**config.mk**
```make
export PLATFORM = asap7
export DESIGN_NAME = pc_fetch
export DESIGN_NICKNAME = d
export VERILOG_FILES = /design/src/rtl/cpu_pkg.sv /design/src/rtl/ifid_reg.sv /design/src/rtl/pc_fetch.sv
export SDC_FILE = /design/constraint.sdc
export NUM_CORES = 1
export LEC_CHECK = 0
export BUFFER_PORTS_ARGS = -buffer_cell BUFx2_ASAP7_75t_R
export CELL_PAD_IN_SITES_DETAIL_PLACEMENT = 1
export CELL_PAD_IN_SITES_GLOBAL_PLACEMENT = 1
export CORE_AREA = 1.5 1.5 20.3 13.1
export CORNER = WC
export CTS_BUF_LIST = BUFx4_ASAP7_75t_R BUFx8_ASAP7_75t_R BUFx16f_ASAP7_75t_R
export DETAILED_ROUTE_END_ITERATION = 10
export DIE_AREA = 0 0 21.8 14.6
export GPL_ROUTABILITY_DRIVEN = 0
export HOLD_SLACK_MARGIN = 8.0
export PLACE_DENSITY_LB_ADDON = 0.1
export SYNTH_ARGS = -nofsm -noshare
export SYNTH_HDL_FRONTEND = slang
export SYNTH_SLANG_ARGS = --single-unit
```
**constraint.sdc**
```tcl
# times in ps, capacitances in fF
create_clock -name clk -period 741 [get_ports clk]
set_input_delay 74.1 -clock clk [delete_from_list [all_inputs] [get_ports clk]]
set_output_delay 74.1 -clock clk [all_outputs]
set_load 1 [all_outputs]
```
**src/rtl/cpu_pkg.sv**
```systemverilog
// cpu_pkg: definitions shared by the fetch stage and the decoder.
//   fetch_state_t  fetch-stage FSM states (INIT/RUN/DRAIN/HALT)
//   OPC_HALT       end-of-program opcode
//   HALT_WORD      terminator word returned by instruction memory
//   NOP_WORD       bubble inserted into IF/ID
//   INIT_PC        PC value during the reset/init cycle
package cpu_pkg;

  localparam logic [5:0]  OPC_HALT     = 6'b111111;
  localparam logic [31:0] HALT_WORD    = {OPC_HALT, 26'd0};
  localparam logic [31:0] NOP_WORD     = 32'h0000_0000;
  localparam logic [31:0] INIT_PC      = 32'hFFFF_FFFC;
  localparam int unsigned DRAIN_CYCLES = 3;

  typedef enum logic [1:0] {
    FS_INIT  = 2'd0,
    FS_RUN   = 2'd1,
    FS_DRAIN = 2'd2,
    FS_HALT  = 2'd3
  } fetch_state_t;

endpackage

```
**src/rtl/ifid_reg.sv**
```systemverilog
// ifid_reg: IF/ID pipeline register with hold, clear-to-NOP and valid bit.
//   clk, rst    rising-edge clock, synchronous active-high reset
//   clear       load NOP_WORD / pc4=0 / valid=0 (wins over load)
//   load        capture instr and pc4, set valid
//   instr, pc4  values to capture
//   ifid_instr, ifid_pc4, ifid_valid  register outputs
// With neither clear nor load the register holds.
module ifid_reg
  import cpu_pkg::*;
#(
  parameter logic [31:0] NOP_VALUE = NOP_WORD
) (
  input  logic        clk,
  input  logic        rst,
  input  logic        clear,
  input  logic        load,
  input  logic [31:0] instr,
  input  logic [31:0] pc4,
  output logic [31:0] ifid_instr,
  output logic [31:0] ifid_pc4,
  output logic        ifid_valid
);

  always_ff @(posedge clk) begin
    if (rst || clear) begin
      ifid_instr <= NOP_VALUE;
      ifid_pc4   <= '0;
      ifid_valid <= 1'b0;
    end else if (load) begin
      ifid_instr <= instr;
      ifid_pc4   <= pc4;
      ifid_valid <= 1'b1;
    end
  end

endmodule

```
**src/rtl/pc_fetch.sv**
```systemverilog
// pc_fetch: MIPS instruction-fetch stage.
// Owns the PC, drives the instruction-memory address, fills IF/ID with the
// returned word and PC+4, and handles stall, flush and branch/jump redirects.
// On the end-of-program word it waits DRAIN_CYCLES cycles (so an older branch
// can still redirect) and then halts until reset.
//   clk, rst                      rising-edge clock, sync active-high reset
//   stall                         hold PC and IF/ID
//   flush                         replace IF/ID with a bubble
//   branch_taken, branch_target   resolved taken branch (beats jump)
//   jump, jump_target             jump decoded in ID
//   instr_addr                    address to instruction memory (= PC)
//   instr_in                      instruction word for instr_addr
//   ifid_instr, ifid_pc4, ifid_valid  IF/ID register
//   halted                        front end stopped
// Optional (`define FETCH_PERF_EN):
//   fetch_cnt  saturating count of edges writing a valid IF/ID entry
//   stall_cnt  saturating count of RUN edges stalled without redirect
module pc_fetch
  import cpu_pkg::*;
#(
  parameter logic [31:0] HALT_WORD    = cpu_pkg::HALT_WORD,
  parameter logic [31:0] NOP_WORD     = cpu_pkg::NOP_WORD,
  parameter logic [31:0] INIT_PC      = cpu_pkg::INIT_PC,
  parameter int unsigned DRAIN_CYCLES = cpu_pkg::DRAIN_CYCLES
) (
  input  logic        clk,
  input  logic        rst,
  input  logic        stall,
  input  logic        flush,
  input  logic        branch_taken,
  input  logic [31:0] branch_target,
  input  logic        jump,
  input  logic [31:0] jump_target,
  output logic [31:0] instr_addr,
  input  logic [31:0] instr_in,
  output logic [31:0] ifid_instr,
  output logic [31:0] ifid_pc4,
  output logic        ifid_valid,
  output logic        halted
`ifdef FETCH_PERF_EN
  ,
  output logic [31:0] fetch_cnt,
  output logic [31:0] stall_cnt
`endif
);

  localparam int unsigned CW = (DRAIN_CYCLES > 1) ? $clog2(DRAIN_CYCLES) : 1;

  fetch_state_t  state;
  logic [31:0]   pc;
  logic [CW-1:0] drain_cnt;

  logic          redirect;
  logic [31:0]   target;
  logic [31:0]   pc_plus4;
  logic          halt_hit;
  logic          ifid_clear;
  logic          ifid_load;

  always_comb begin
    redirect = branch_taken || jump;
    target   = branch_taken ? branch_target : jump_target;
    target   = target & ~32'd3;
    pc_plus4 = pc + 32'd4;
    halt_hit = (instr_in == HALT_WORD);
  end

  // IF/ID control mirrors the RUN priority: redirect, flush, stall, halt word.
  // Outside RUN the register is kept at the bubble.
  always_comb begin
    ifid_clear = 1'b0;
    ifid_load  = 1'b0;
    if (state != FS_RUN) begin
      ifid_clear = 1'b1;
    end else if (redirect || flush) begin
      ifid_clear = 1'b1;
    end else if (!stall) begin
      if (halt_hit) ifid_clear = 1'b1;
      else          ifid_load  = 1'b1;
    end
  end

  always_ff @(posedge clk) begin
    if (rst) begin
      pc        <= INIT_PC;
      state     <= FS_INIT;
      drain_cnt <= '0;
      halted    <= 1'b0;
    end else begin
      unique case (state)
        FS_INIT: begin
          pc    <= '0;
          state <= FS_RUN;
        end
        FS_RUN: begin
          if (redirect) begin
            pc <= target;
          end else if (stall) begin
            pc <= pc;
          end else if (flush) begin
            pc <= pc_plus4;
          end else if (halt_hit) begin
            drain_cnt <= CW'(DRAIN_CYCLES - 1);
            state     <= FS_DRAIN;
          end else begin
            pc <= pc_plus4;
          end
        end
        FS_DRAIN: begin
          if (redirect) begin
            pc    <= target;
            state <= FS_RUN;
          end else if (drain_cnt == '0) begin
            state  <= FS_HALT;
            halted <= 1'b1;
          end else begin
            drain_cnt <= drain_cnt - CW'(1);
          end
        end
        FS_HALT: begin
          halted <= 1'b1;
        end
        default: begin
          state <= FS_INIT;
        end
      endcase
    end
  end

  assign instr_addr = pc;

  ifid_reg #(
    .NOP_VALUE (NOP_WORD)
  ) u_ifid (
    .clk        (clk),
    .rst        (rst),
    .clear      (ifid_clear),
    .load       (ifid_load),
    .instr      (instr_in),
    .pc4        (pc_plus4),
    .ifid_instr (ifid_instr),
    .ifid_pc4   (ifid_pc4),
    .ifid_valid (ifid_valid)
  );

`ifdef FETCH_PERF_EN
  always_ff @(posedge clk) begin
    if (rst) begin
      fetch_cnt <= '0;
      stall_cnt <= '0;
    end else begin
      if (ifid_load && (fetch_cnt != '1))
        fetch_cnt <= fetch_cnt + 32'd1;
      if ((state == FS_RUN) && stall && !redirect && (stall_cnt != '1))
        stall_cnt <= stall_cnt + 32'd1;
    end
  end
`endif

endmodule

```
==> results of run 1 <==
[through the flow]
stage / cell area (um^2) / hold WS [ps] / worst slack (ps) / power, W / utilization [%]
floorplan: 92.36 / 76.29 / 211.3 / 0.0001715 / -
global placement: 97.31 / 79.41 / 106.3 / 0.0001872 / 45.79
detailed placement: 97.31 / 80.11 / 94.19 / 0.0001879 / 45.79
CTS: 99.41 / 15.22 / 164.1 / 0.0002656 / 46.78
global route: 99.41 / 8.113 / 145.2 / 0.0002723 / 46.78
finish: 99.41 / 18.62 / 154.4 / 0.0002645 / 46.78
[worst max-delay path: cells and delay by family (launching register included)]
family          cells  cell delay (ps)
flops               1              114
xor+xnor            1               52
compound gates      1               34
simple gates        4              362
[cells in the final DEF, fill, tap and decap left out, types with 2 or more instances in the layout]
cell type / n
NOR3x1_ASAP7_75t_R: 4
OR4x1_ASAP7_75t_R: 13
AND3x1_ASAP7_75t_R: 13
XNOR2x2_ASAP7_75t_R: 15
INVx1_ASAP7_75t_R: 109
OAI21x1_ASAP7_75t_R: 4
BUFx2_ASAP7_75t_R: 200
BUFx4_ASAP7_75t_R: 9
AND2x2_ASAP7_75t_R: 45
AO221x1_ASAP7_75t_R: 22
OA21x2_ASAP7_75t_R: 30
AOI211x1_ASAP7_75t_R: 2
TIELOx1_ASAP7_75t_R: 4
OR2x2_ASAP7_75t_R: 7
AO21x1_ASAP7_75t_R: 94
OR3x1_ASAP7_75t_R: 35
OA22x2_ASAP7_75t_R: 5
AO32x1_ASAP7_75t_R: 16
DFFHQNx1_ASAP7_75t_R: 98
BUFx8_ASAP7_75t_R: 4
AND5x1_ASAP7_75t_R: 7
NOR2x1_ASAP7_75t_R: 29
OR4x2_ASAP7_75t_R: 2
AO22x1_ASAP7_75t_R: 4
AND4x1_ASAP7_75t_R: 8
OA211x2_ASAP7_75t_R: 61
OR5x1_ASAP7_75t_R: 8
NAND2x1_ASAP7_75t_R: 20
[flip-flops by register name (all words and copies together) (netlist names)]
signal and count:
drain_cnt 2, halted 1, instr_addr 30, state 2, u_ifid.ifid_instr 32, u_ifid.ifid_pc4 30, u_ifid.ifid_valid 1
[worst paths after layout]
check	from	to	cells after the start
setup / recovery	instr_addr[8]$_SDFFE_PP1P_	u_ifid.ifid_pc4[28]$_SDFFE_PP0P_	6
hold / removal	instr_in[16]	u_ifid.ifid_instr[16]$_SDFFE_PP0P_	2
setup reg to reg	instr_addr[8]$_SDFFE_PP1P_	u_ifid.ifid_pc4[28]$_SDFFE_PP0P_	6
hold reg to reg	halted$_SDFFE_PP0P_	halted$_SDFFE_PP0P_	1
[cells by family (layout without fill, tap and decap cells)]
family	count (synthesis)	in the layout	share of synthesized area [%]
buffers and inverters	221	327	18.53
AND/OR/NAND/NOR	193	193	19.60
XOR/XNOR	16	16	2.782
flip-flops	98	98	30.98
other	1	4	0.04742
AO/OA/AOI/OAI	240	240	28.06
[power by group]
group / internal [W] / leakage [nW] / switching, W
Combinational: 0.0000271 / 980 / 0.0000229
Sequential: 0.000126 / 268 / 0.00000556
Clock: 0.0000394 / 37.6 / 0.0000423
[final cells by class]
class,count,area share [%]
Tie cell,4,0.1760
Multi-Input combinational cell,449,46.80
Timing Repair Buffer,202,14.90
Inverter,109,4.796
Sequential cell,98,28.75
Clock buffer,14,1.951
Clock inverter,2,0.1613
Tap cell,84,2.464
[metal layers]
layer | global-route usage, % | part of all wire, % | vias up
M7 | 0 | 0 | -
M2 | 23.64 | 42 | 4133
M5 | 3.349 | 5.4 | 0
M1 | - | - | 2825
M6 | 0 | 0 | 0
M3 | 17.48 | 43 | 501
M4 | 3.567 | 9.3 | 143
==> results.txt, run 1 <==
- The core region is 212.5 um^2.
* CTS clk-pin slew, worst paths: 46 ps
- Post-layout instance count excluding filler cells: 962
- Max-cap violation count: 0
* Placed instance count: 946
- CP endpoint kind: flip-flop
- Counting distinct cell types in the post-synthesis netlist gives 35.
- Part of the Yosys area used for sequential elements: 30.98%
- Largest cells by area after synthesis: DFFHQNx1_ASAP7_75t_R 31%, AO21x1_ASAP7_75t_R 8.9%, BUFx6f_ASAP7_75t_R 7.9%, OA211x2_ASAP7_75t_R 7.7%, INVx1_ASAP7_75t_R 5.2%
- Buffers added to address setup during post-CTS repair amount to 0.
- Number of DRC markers in iteration 0: 198
- Synthesized cell area: 92.23 um^2
- Once the floorplan was initialized, standard cells occupied 43.41% of the core.
- Critical-path maximum fanout: 20
* Crit-path most repeated cell: OR3x1_ASAP7_75t_R
* Library cell occupying the most area in the post-synthesis netlist: DFFHQNx1_ASAP7_75t_R
* Antenna diode instance count: 0
- Dividing the detail-routed wire length by the instance count gives 2.756 um.
- X dimension of the die: 21.80 um
- Power spread over the standard cell area amounts to 2661 mW/mm^2.
- Critical Path Source Type: flip-flop
* Instance count of the mapped netlist: 769
- Clock tree sinks: 98
- Worst Max-Slew Pin Slew: 269.1 ps
- The number of max-slew violations in the final report was 0.
* Setup TNS: 0 ps
* IO Port Bufs: 191
- M3 Wirelength: 1136 um
- The layout has 1471 filler cells.
- For this run, the slowest stage of the critical path takes 136 ps.
- For this block, the routed nets add up to 2651 um of wire.
- Count of warnings emitted by yosys: 1
- In this run the count of I/O pins placed on the die edge is 200.
- From bottom edge to top edge, the die measures 14.60 um.
- Maximum clock rate: 1705 MHz
- By startpoint and endpoint, the worst setup path is classified as reg2reg.
- Slew margin rel.: 15.91%
- Cts bufs inserted: 9
* Wire length of the first global-routing pass: 3977 um
- The total overflow left after global routing is 0.
- The flow ran to the end, and the final reports show no timing, DRC or antenna violations.
* Minimum setup slack among reg-to-reg paths: 154 ps
* Maximum buffer depth of the clock tree: 2
- In the final design database the tool counted 975 nets.
- Post-CTS repair changed the size of 0 cells.
* CP max stage cell: OR3x1_ASAP7_75t_R
- The area growth from synthesis to layout is 7.777%.
- Synthesized area per cell: 0.1199 um^2
* Post-DRT Antenna Nets: 0
* Number of buffers inserted for hold repair after clock tree synthesis: 0
* CTS tree: built
- Entering global routing, the biggest net connects 55 pins.
- Clock Latency Late Sink: 101 ps
- Overall Global Routing Usage: 9.827%
- Detailed-route DRC error count: 0
- For this block, wires on M2 add up to 1125 um.
- Number of vias after detailed routing: 7602
* Unrepaired setup endpoints after global routing: false
- Counting flops with an async set or reset pin after synthesis yields a share of 0%.
- Setup violations remaining at the end of the flow were counted as 0.
- In the final layout, flip-flops and latches occupy 28.58 um^2.
* H-tree lvl count: 3
- Using the TritonRoute via totals, the vias-per-cell ratio works out to 7.902.
* Class of the tightest hold or removal check: in2reg
- STA puts the critical path data required time at 821 ps.
* Synth top cells by count: 109 x INVx1_ASAP7_75t_R, 98 x DFFHQNx1_ASAP7_75t_R, 94 x AO21x1_ASAP7_75t_R
* Full die area: 318.3 um^2
- The final critical path takes up 79.17% of the cycle.
- Initial DRT Pass Iterations: 5
- Most frequent cell after synthesis: INVx1_ASAP7_75t_R
* M4 routed wirelength: 246 um
* Sum of net half-perimeters after detailed placement: 1984 um
- Fraction of final layout cells with drive strength greater than 1: 44.08%
- Largest voltage drop on the vdd net: 1119 uV
* Vias in the first global route: 7137
- Commonest register cell after synthesis: DFFHQNx1_ASAP7_75t_R
- Data arrival, critical path: 667 ps
- Post-layout minimum cycle time: 586.6 ps
- In this run the core area contains 42 standard-cell rows.
- Critical path cell sequence: OR5x1 > OR3x1 > OR3x1 > XNOR2x2 > AND3x1 > OA21x2
- In this run the clock root is driven by a BUFx4_ASAP7_75t_R.
* Leakage power: 1286 nW
* Clock Skew: 7.006 ps
- Flop and latch count out of synthesis: 98
- Of the post-synthesis cell area, the dominant cell type holds 30.98%.
- Summing all multi-input logic gate instances after layout gives 46.52 um^2.
- Number of hold-slack violations in the final timing report: 0
No activity file was read; power rests on OpenSTA's default activity.
==> run 2, diff against run 1 <==
--- a/config.mk
+++ b/config.mk
@@ -8,11 +8,11 @@
 export BUFFER_PORTS_ARGS = -buffer_cell BUFx2_ASAP7_75t_R
 export CELL_PAD_IN_SITES_DETAIL_PLACEMENT = 1
 export CELL_PAD_IN_SITES_GLOBAL_PLACEMENT = 1
-export CORE_AREA = 1.5 1.5 20.3 13.1
+export CORE_AREA = 1.5 1.5 21 13.5
 export CORNER = WC
 export CTS_BUF_LIST = BUFx4_ASAP7_75t_R BUFx8_ASAP7_75t_R BUFx16f_ASAP7_75t_R
 export DETAILED_ROUTE_END_ITERATION = 10
-export DIE_AREA = 0 0 21.8 14.6
+export DIE_AREA = 0 0 22.5 15
 export GPL_ROUTABILITY_DRIVEN = 0
 export HOLD_SLACK_MARGIN = 8.0
 export PLACE_DENSITY_LB_ADDON = 0.1
==> constraint.sdc (replaced) <==
# times in ps, capacitances in fF
create_clock -name clk -period 600 [get_ports clk]
set_input_delay 60 -clock clk [delete_from_list [all_inputs] [get_ports clk]]
set_output_delay 60 -clock clk [all_outputs]
set_load 1 [all_outputs]
==> run 2 against run 1 <==
Non-clock buffer count up 46. Power up 26%. Global-route usage down 0.26 points. Utilization down 2.1 points. Worst hold slack better by 13 ps. Critical endpoint unchanged.
==> results.txt, run 2 (synthesis gave the netlist of run 1 again) <==
- Critical path type: reg2reg
* Vertical extent of the die: 15 um
- Buffers inserted during clock tree synthesis total 9.
- For this block, wires on M2 add up to 1108 um.
- Final Instance Area: 103.1 um^2
- Using the TritonRoute via totals, the vias-per-cell ratio works out to 7.662.
* Residual overflow from global routing: 0
- Post-layout minimum cycle time: 538.4 ps
- Maximum buffer depth of the clock tree: 2
- Unrepaired setup endpoints after global routing: false
* Vias in the first global route: 7381
- Maximum number of pins on one net before global-route repair: 39
- Most flops, register: u_ifid.ifid_instr
- Prior to clock tree synthesis, the placed netlist has a worst setup slack of 39.95 ps.
- Master cell of the clock root buffer: BUFx4_ASAP7_75t_R
- Routed Wire Length: 2740 um
* Fraction of final layout cells with drive strength greater than 1: 46.86%
- Req. time, crit path: 679 ps
- The number of antenna diodes in the final layout is 0.
- Launching instance or port of the critical path: instr_addr[8]$_SDFFE_PP1P_
- The flow ran to the end, and the final reports show no timing, DRC or antenna violations.
- For the final routed database, the setup TNS stands at 0 ps.
- The worst-case IR drop observed on VDD is 1108 uV.
- Data arrives at the worst endpoint at 617 ps.
* Full die area: 337.5 um^2
- In the layout the commonest cells are 240 x BUFx2_ASAP7_75t_R, 109 x INVx1_ASAP7_75t_R, 98 x DFFHQNx1_ASAP7_75t_R, 94 x AO21x1_ASAP7_75t_R, 61 x OA211x2_ASAP7_75t_R.
- Leading cell type in the layout, fill and taps excluded: BUFx2_ASAP7_75t_R
- 200 I/O pins were placed.
* M3 Wirelength: 1214 um
- Row generation in the floorplan step produced 44 rows.
- IO Port Bufs: 191
- The register with the most flip-flops in the layout has 32 of them.
* Max-cap violation count: 0
- Post-DRT Antenna Nets: 0
* Final core utilization: 44.65%
- Worst hold-check slack: 31.57 ps
- The worst hold path begins at instr_in[15].
- Clock tree sinks: 98
- CP endpoint kind: flip-flop
* H-tree lvl count: 3
- Core Box Area: 230.9 um^2
- Dividing total power by cell area gives a power density of 3226 mW/mm^2.
- The worst pin sits at a relative slew slack of 16.62%.
- Launch point of the worst reg-to-reg path: instr_addr[8]$_SDFFE_PP1P_
* Clock Skew: 7.659 ps
* # setup viols final: 0
- Initial DRT Pass Iterations: 4
- TritonCTS built the clock tree.
* FILL cells: 1608
- Detailed routing inserted a total of 7754 vias.
* CTS clk-pin slew, worst paths: 45 ps
* Post-layout net count: 1021
- Setup WS post-layout: 61.65 ps
- Number of hold-slack violations in the final timing report: 0
- Final Slew Violations: 0
- Layout Area Growth over Synthesis: 11.81%
* Number of DRC markers in iteration 0: 153
* Critical Path Source Type: flip-flop
- Wire length of the first global-routing pass: 4096 um
- Of all nets on the critical path, the largest fanout is 20.
* Class of the tightest hold or removal check: in2reg
- Area after DPL: 98.65 um^2
- Sum of net half-perimeters after detailed placement: 2079 um
- Detailed-route DRC error count: 0
- The initial utilization of the core area, before any placement, comes to 39.94%.
- Across every metal layer, demand over resource in global routing totals 9.568%.
- Number of gates resized after CTS: 0
- X dimension of the die: 22.50 um
- Summed over all nets, wire length on M4 after detailed routing comes to 270 um.
- For the pin with the worst max-slew slack, the measured transition is 266.8 ps.
- Clock Latency Late Sink: 101 ps
* Final period utilization: 89.73%
* WL per Instance: 2.708 um
* Leakage power: 1352 nW
* Maximum clock rate: 1858 MHz
==> run 2: final timing paths <==
path / to / slack, ps / depth (start not counted)
setup / recovery: u_ifid.ifid_pc4[28]$_SDFFE_PP0P_ / 62 / 7
hold / removal: u_ifid.ifid_instr[15]$_SDFFE_PP0P_ / 32 / 3
setup reg to reg: u_ifid.ifid_pc4[28]$_SDFFE_PP0P_ / 62 / 7
hold reg to reg: halted$_SDFFE_PP0P_ / 81 / 1
==> run 2: critical path, cell delays in order (launching register included) <==
cell and delay, ps:
DFFHQNx1_ASAP7_75t_R 111, OR5x1_ASAP7_75t_R 100, OR3x1_ASAP7_75t_R 54, BUFx3_ASAP7_75t_R 54, OR3x1_ASAP7_75t_R 72, XNOR2x2_ASAP7_75t_R 50, AND3x1_ASAP7_75t_R 36, OA21x2_ASAP7_75t_R 33
==> run 2: power breakdown <==
group          switching [W]  internal (W)  leakage [nW]
Clock              0.0000529     0.0000506          39.0
Sequential        0.00000617      0.000156           268
Combinational      0.0000299     0.0000360          1040
Total              0.0000889      0.000242          1350
==> run 2: area by class of cell <==
class | count | area [um^2] | area share (%)
sequential | 98 | 28.58 | 27.71
inverter | 109 | 4.768 | 4.623
clock buffer | 14 | 2.012 | 1.951
timing repair buffer | 248 | 18.37 | 17.81
tap | 88 | 2.566 | 2.488
multi-input combinational | 449 | 46.52 | 45.12
tie | 4 | 0.1750 | 0.1697
clock inverter | 2 | 0.1312 | 0.1272
==> run 2: repair_timing <==
action / in CTS / in global routing
hold buffers: 31 / 1
hold endpoints to repair: 31 / 1
setup buffers: 0 / 0
==> run 2: stage by stage <==
| step | instances | total power (W) |
|---|---|---|
| after floorplan | 772 | 0.0002115 |
| after global placement | 964 | 0.0002318 |
| after detailed placement | 964 | 0.0002326 |
| after CTS | 1011 | 0.0003339 |
| after global routing | 1012 | 0.0003420 |
| final | 1012 | 0.0003326 |
==> run 2: routing by layer <==
layer / share of wire (%) / GRT usage, %
M2: 40 / 22.18
M3: 44 / 17.80
M4: 9.9 / 3.448
M5: 5.3 / 3.278
M6: 0 / 0
M7: 0 / 0
==> run 3, diff against run 2 <==
--- a/config.mk
+++ b/config.mk
@@ -8,14 +8,14 @@
 export BUFFER_PORTS_ARGS = -buffer_cell BUFx2_ASAP7_75t_R
 export CELL_PAD_IN_SITES_DETAIL_PLACEMENT = 1
 export CELL_PAD_IN_SITES_GLOBAL_PLACEMENT = 1
-export CORE_AREA = 1.5 1.5 21 13.5
+export CORE_AREA = 1 1 20.5 13
 export CORNER = WC
 export CTS_BUF_LIST = BUFx4_ASAP7_75t_R BUFx8_ASAP7_75t_R BUFx16f_ASAP7_75t_R
 export DETAILED_ROUTE_END_ITERATION = 10
-export DIE_AREA = 0 0 22.5 15
+export DIE_AREA = 0 0 21.5 14
 export GPL_ROUTABILITY_DRIVEN = 0
 export HOLD_SLACK_MARGIN = 8.0
-export PLACE_DENSITY_LB_ADDON = 0.1
+export PLACE_DENSITY = 0.79
 export SYNTH_ARGS = -nofsm -noshare
 export SYNTH_HDL_FRONTEND = slang
 export SYNTH_SLANG_ARGS = --single-unit
==> run 3 against run 2 <==
Wire length fell by 4.4%. Utilization barely moved. Power fell by 2.8%. Largest power group unchanged. Die area fell by 11%. Flip-flop and latch count did not move.
==> results.txt, run 3 (synthesis gave the netlist of run 1 again) <==
* Status: complete, no violations
- From synthesis to final layout, the design area changed by 11.82%.
* Critical path cell sequence: OR5x1 > OR3x1 > BUFx2 > OR2x2 > NAND2x1 > AND4x1 > OA21x2
- After detailed routing, the average wire length per cell comes to 2.574 um.
- Wire length of the first global-routing pass: 3895 um
- Detailed-route DRC error count: 0
- The routed design could run at a clock period as short as 546.8 ps.
- In this run the core area contains 44 standard-cell rows.
- The top cell types in the final layout, fill and taps aside, are 248 x BUFx2_ASAP7_75t_R, 108 x INVx1_ASAP7_75t_R, 98 x DFFHQNx1_ASAP7_75t_R, 94 x AO21x1_ASAP7_75t_R, 61 x OA211x2_ASAP7_75t_R.
- Vias in the first global route: 7289
* Clock tree sinks: 98
- In this run, the number of DRC markers left after iteration 0 of detailed routing was 273.
- In this run the critical register-to-register path is launched from instr_addr[10]$_SDFFE_PP1P_.
- Maximum clock rate: 1829 MHz
* Max-cap violation count: 0
- STA puts the critical path data arrival time at 626 ps.
- In the finished design, the share of the clock period the worst path needs comes to 91.14%.
* Clock Latency Late Sink: 100 ps
- CTS clk-pin slew, worst paths: 44 ps
- After detailed routing, the number of vias per cell comes to 7.724.
- Worst Max-Slew Pin Slew: 202.6 ps
- H-tree lvl count: 3
* Overall Global Routing Usage: 10.38%
* Critical-path maximum fanout: 15
* Number of vias after detailed routing: 7863
- Critical Path Source Type: flip-flop
- IO Count: 200
* Vertical extent of the die: 14 um
- Post-CTS setup buffer count: 0
- Sum of net half-perimeters after detailed placement: 1939 um
- Clock Skew: 7.356 ps
* Post-layout net count: 1027
- TritonCTS built the clock tree.
- CP endpoint kind: flip-flop
* Starting utilization of the core area: 39.94%
* M3 Wirelength: 1062 um
- CP max stage cell: OR3x1_ASAP7_75t_R
* Worst Reg2Reg Path Length in Cells: 7
- After routing, the total negative slack on setup checks comes to 0 ps.
- X dimension of the die: 21.50 um
- Total power per unit cell area: 3135 mW/mm^2
* Class of the tightest hold or removal check: in2reg
- Core Box Area: 230.9 um^2
- Largest voltage drop on the vdd net: 1352 uV
- Routed length on M2: 1123 um
- Final total power: 0.0003234 W
- The root buffer cell chosen for the clock tree is BUFx4_ASAP7_75t_R.
- Setup repair after global routing left no endpoint under its margin.
* Fraction of final layout cells with drive strength greater than 1: 47.31%
- Residual overflow from global routing: 0
- Slew margin rel.: 36.69%
- In this run the worst setup path begins at instr_addr[10]$_SDFFE_PP1P_.
- The clock passes through at most 2 buffers.
- The die covers 301.0 um^2.
- Crit path capture: u_ifid.ifid_pc4[18]$_SDFFE_PP0P_
* Minimum setup slack among reg-to-reg paths: 53 ps
- Highest Signal Layer: M5
* Antenna diode instance count: 0
- # setup viols final: 0
- The worst setup path is of the reg2reg kind.
- The first detailed-routing pass ran for 4 iterations.
* Final Slew Violations: 0
- Cells fill 44.66% of the core in the end.
- Entering global routing, the biggest net connects 51 pins.
* Most flops, register: u_ifid.ifid_instr
- IO Port Bufs: 191
- Leading cell type in the layout, fill and taps excluded: BUFx2_ASAP7_75t_R
- Post-DRT Antenna Nets: 0
* Number of hold-slack violations in the final timing report: 0
* Critical Path Max Stage Delay: 113 ps
- Endpoint of the lowest-slack register-to-register path: u_ifid.ifid_pc4[18]$_SDFFE_PP0P_
- Req. time, crit path: 679 ps
- Leakage power: 1344 nW
- The register with the most flip-flops in the layout has 32 of them.
- In the detailed route, the total length drawn on M4 is 317 um.
* Cts bufs inserted: 9
- Routed Wire Length: 2620 um
## run 3: changes by cell type in the layout (fill, tap and decap cells not counted)
cell | before | now
BUFx2_ASAP7_75t_R | 240 | 248
BUFx6f_ASAP7_75t_R | 3 | 1
BUFx8_ASAP7_75t_R | 2 | 1
INVx1_ASAP7_75t_R | 109 | 108
INVx2_ASAP7_75t_R | 1 | 2
BUFx4_ASAP7_75t_R | 10 | 11
INVx5_ASAP7_75t_R | 0 | 1
BUFx16f_ASAP7_75t_R | 2 | 1
## run 3: critical path: cells and delay by family (launching register included)
| family | cells | cell delay, ps |
|---|---|---|
| compound gates | 1 | 34 |
| simple gates | 5 | 306 |
| flops | 1 | 111 |
| buf+inv | 1 | 70 |
## run 3: timing repair
| item | in CTS | in global routing |
|---|---|---|
| hold endpoints to repair | 32 | 0 |
| gates resized for setup | 0 | 0 |
| hold buffers | 32 | 0 |
## run 3: layout make-up
class	count	area (um^2)
clock buffers	13	1.618
clock inverters	3	0.2333
fillers	1628	127.8
inverters	109	4.782
multi-input cells	449	46.52
flip-flops and latches	98	28.58
well taps	88	2.566
tie cells	4	0.1750
repair buffers	254	18.66
## run 3: per-stage QoR
step,instance area [um^2],cells,setup WS [ps],hold WS (ps)
after floorplan,92.36,772,70.26,76.29
after global placement,98.95,970,25.58,81.29
after detailed placement,98.95,970,24.16,82.05
after CTS,103.1,1018,62.80,27.76
after global routing,103.1,1018,48.99,23.40
final,103.1,1018,53.18,31.72
## run 3: worst min path at each step
stage	start	end	slack, ps	cells past startpoint
detailed placement	halted$_SDFFE_PP0P_	halted$_SDFFE_PP0P_	82	1
floorplan	halted$_SDFFE_PP0P_	halted$_SDFFE_PP0P_	76	1
global route	instr_in[19]	u_ifid.ifid_instr[19]$_SDFFE_PP0P_	23	3
global placement	halted$_SDFFE_PP0P_	halted$_SDFFE_PP0P_	81	1
CTS	instr_in[15]	u_ifid.ifid_instr[15]$_SDFFE_PP0P_	28	3
finish	instr_in[19]	u_ifid.ifid_instr[19]$_SDFFE_PP0P_	32	3
## run 3: power breakdown
part	leakage [nW]	internal, W	switching (W)	total (W)
Combinational	1040	0.0000366	0.0000308	0.0000684
Clock	32.1	0.0000407	0.0000527	0.0000935
Sequential	268	0.000156	0.00000551	0.000161
Total	1340	0.000233	0.0000891	0.000323
## run 3: routing by layer
| metal | track usage (%) | up-vias |
|---|---|---|
| M7 | 0 | - |
| M6 | 0 | 0 |
| M5 | 2.818 | 0 |
| M4 | 4.153 | 137 |
| M3 | 17.86 | 566 |
| M2 | 26.12 | 4231 |
| M1 | - | 2929 |
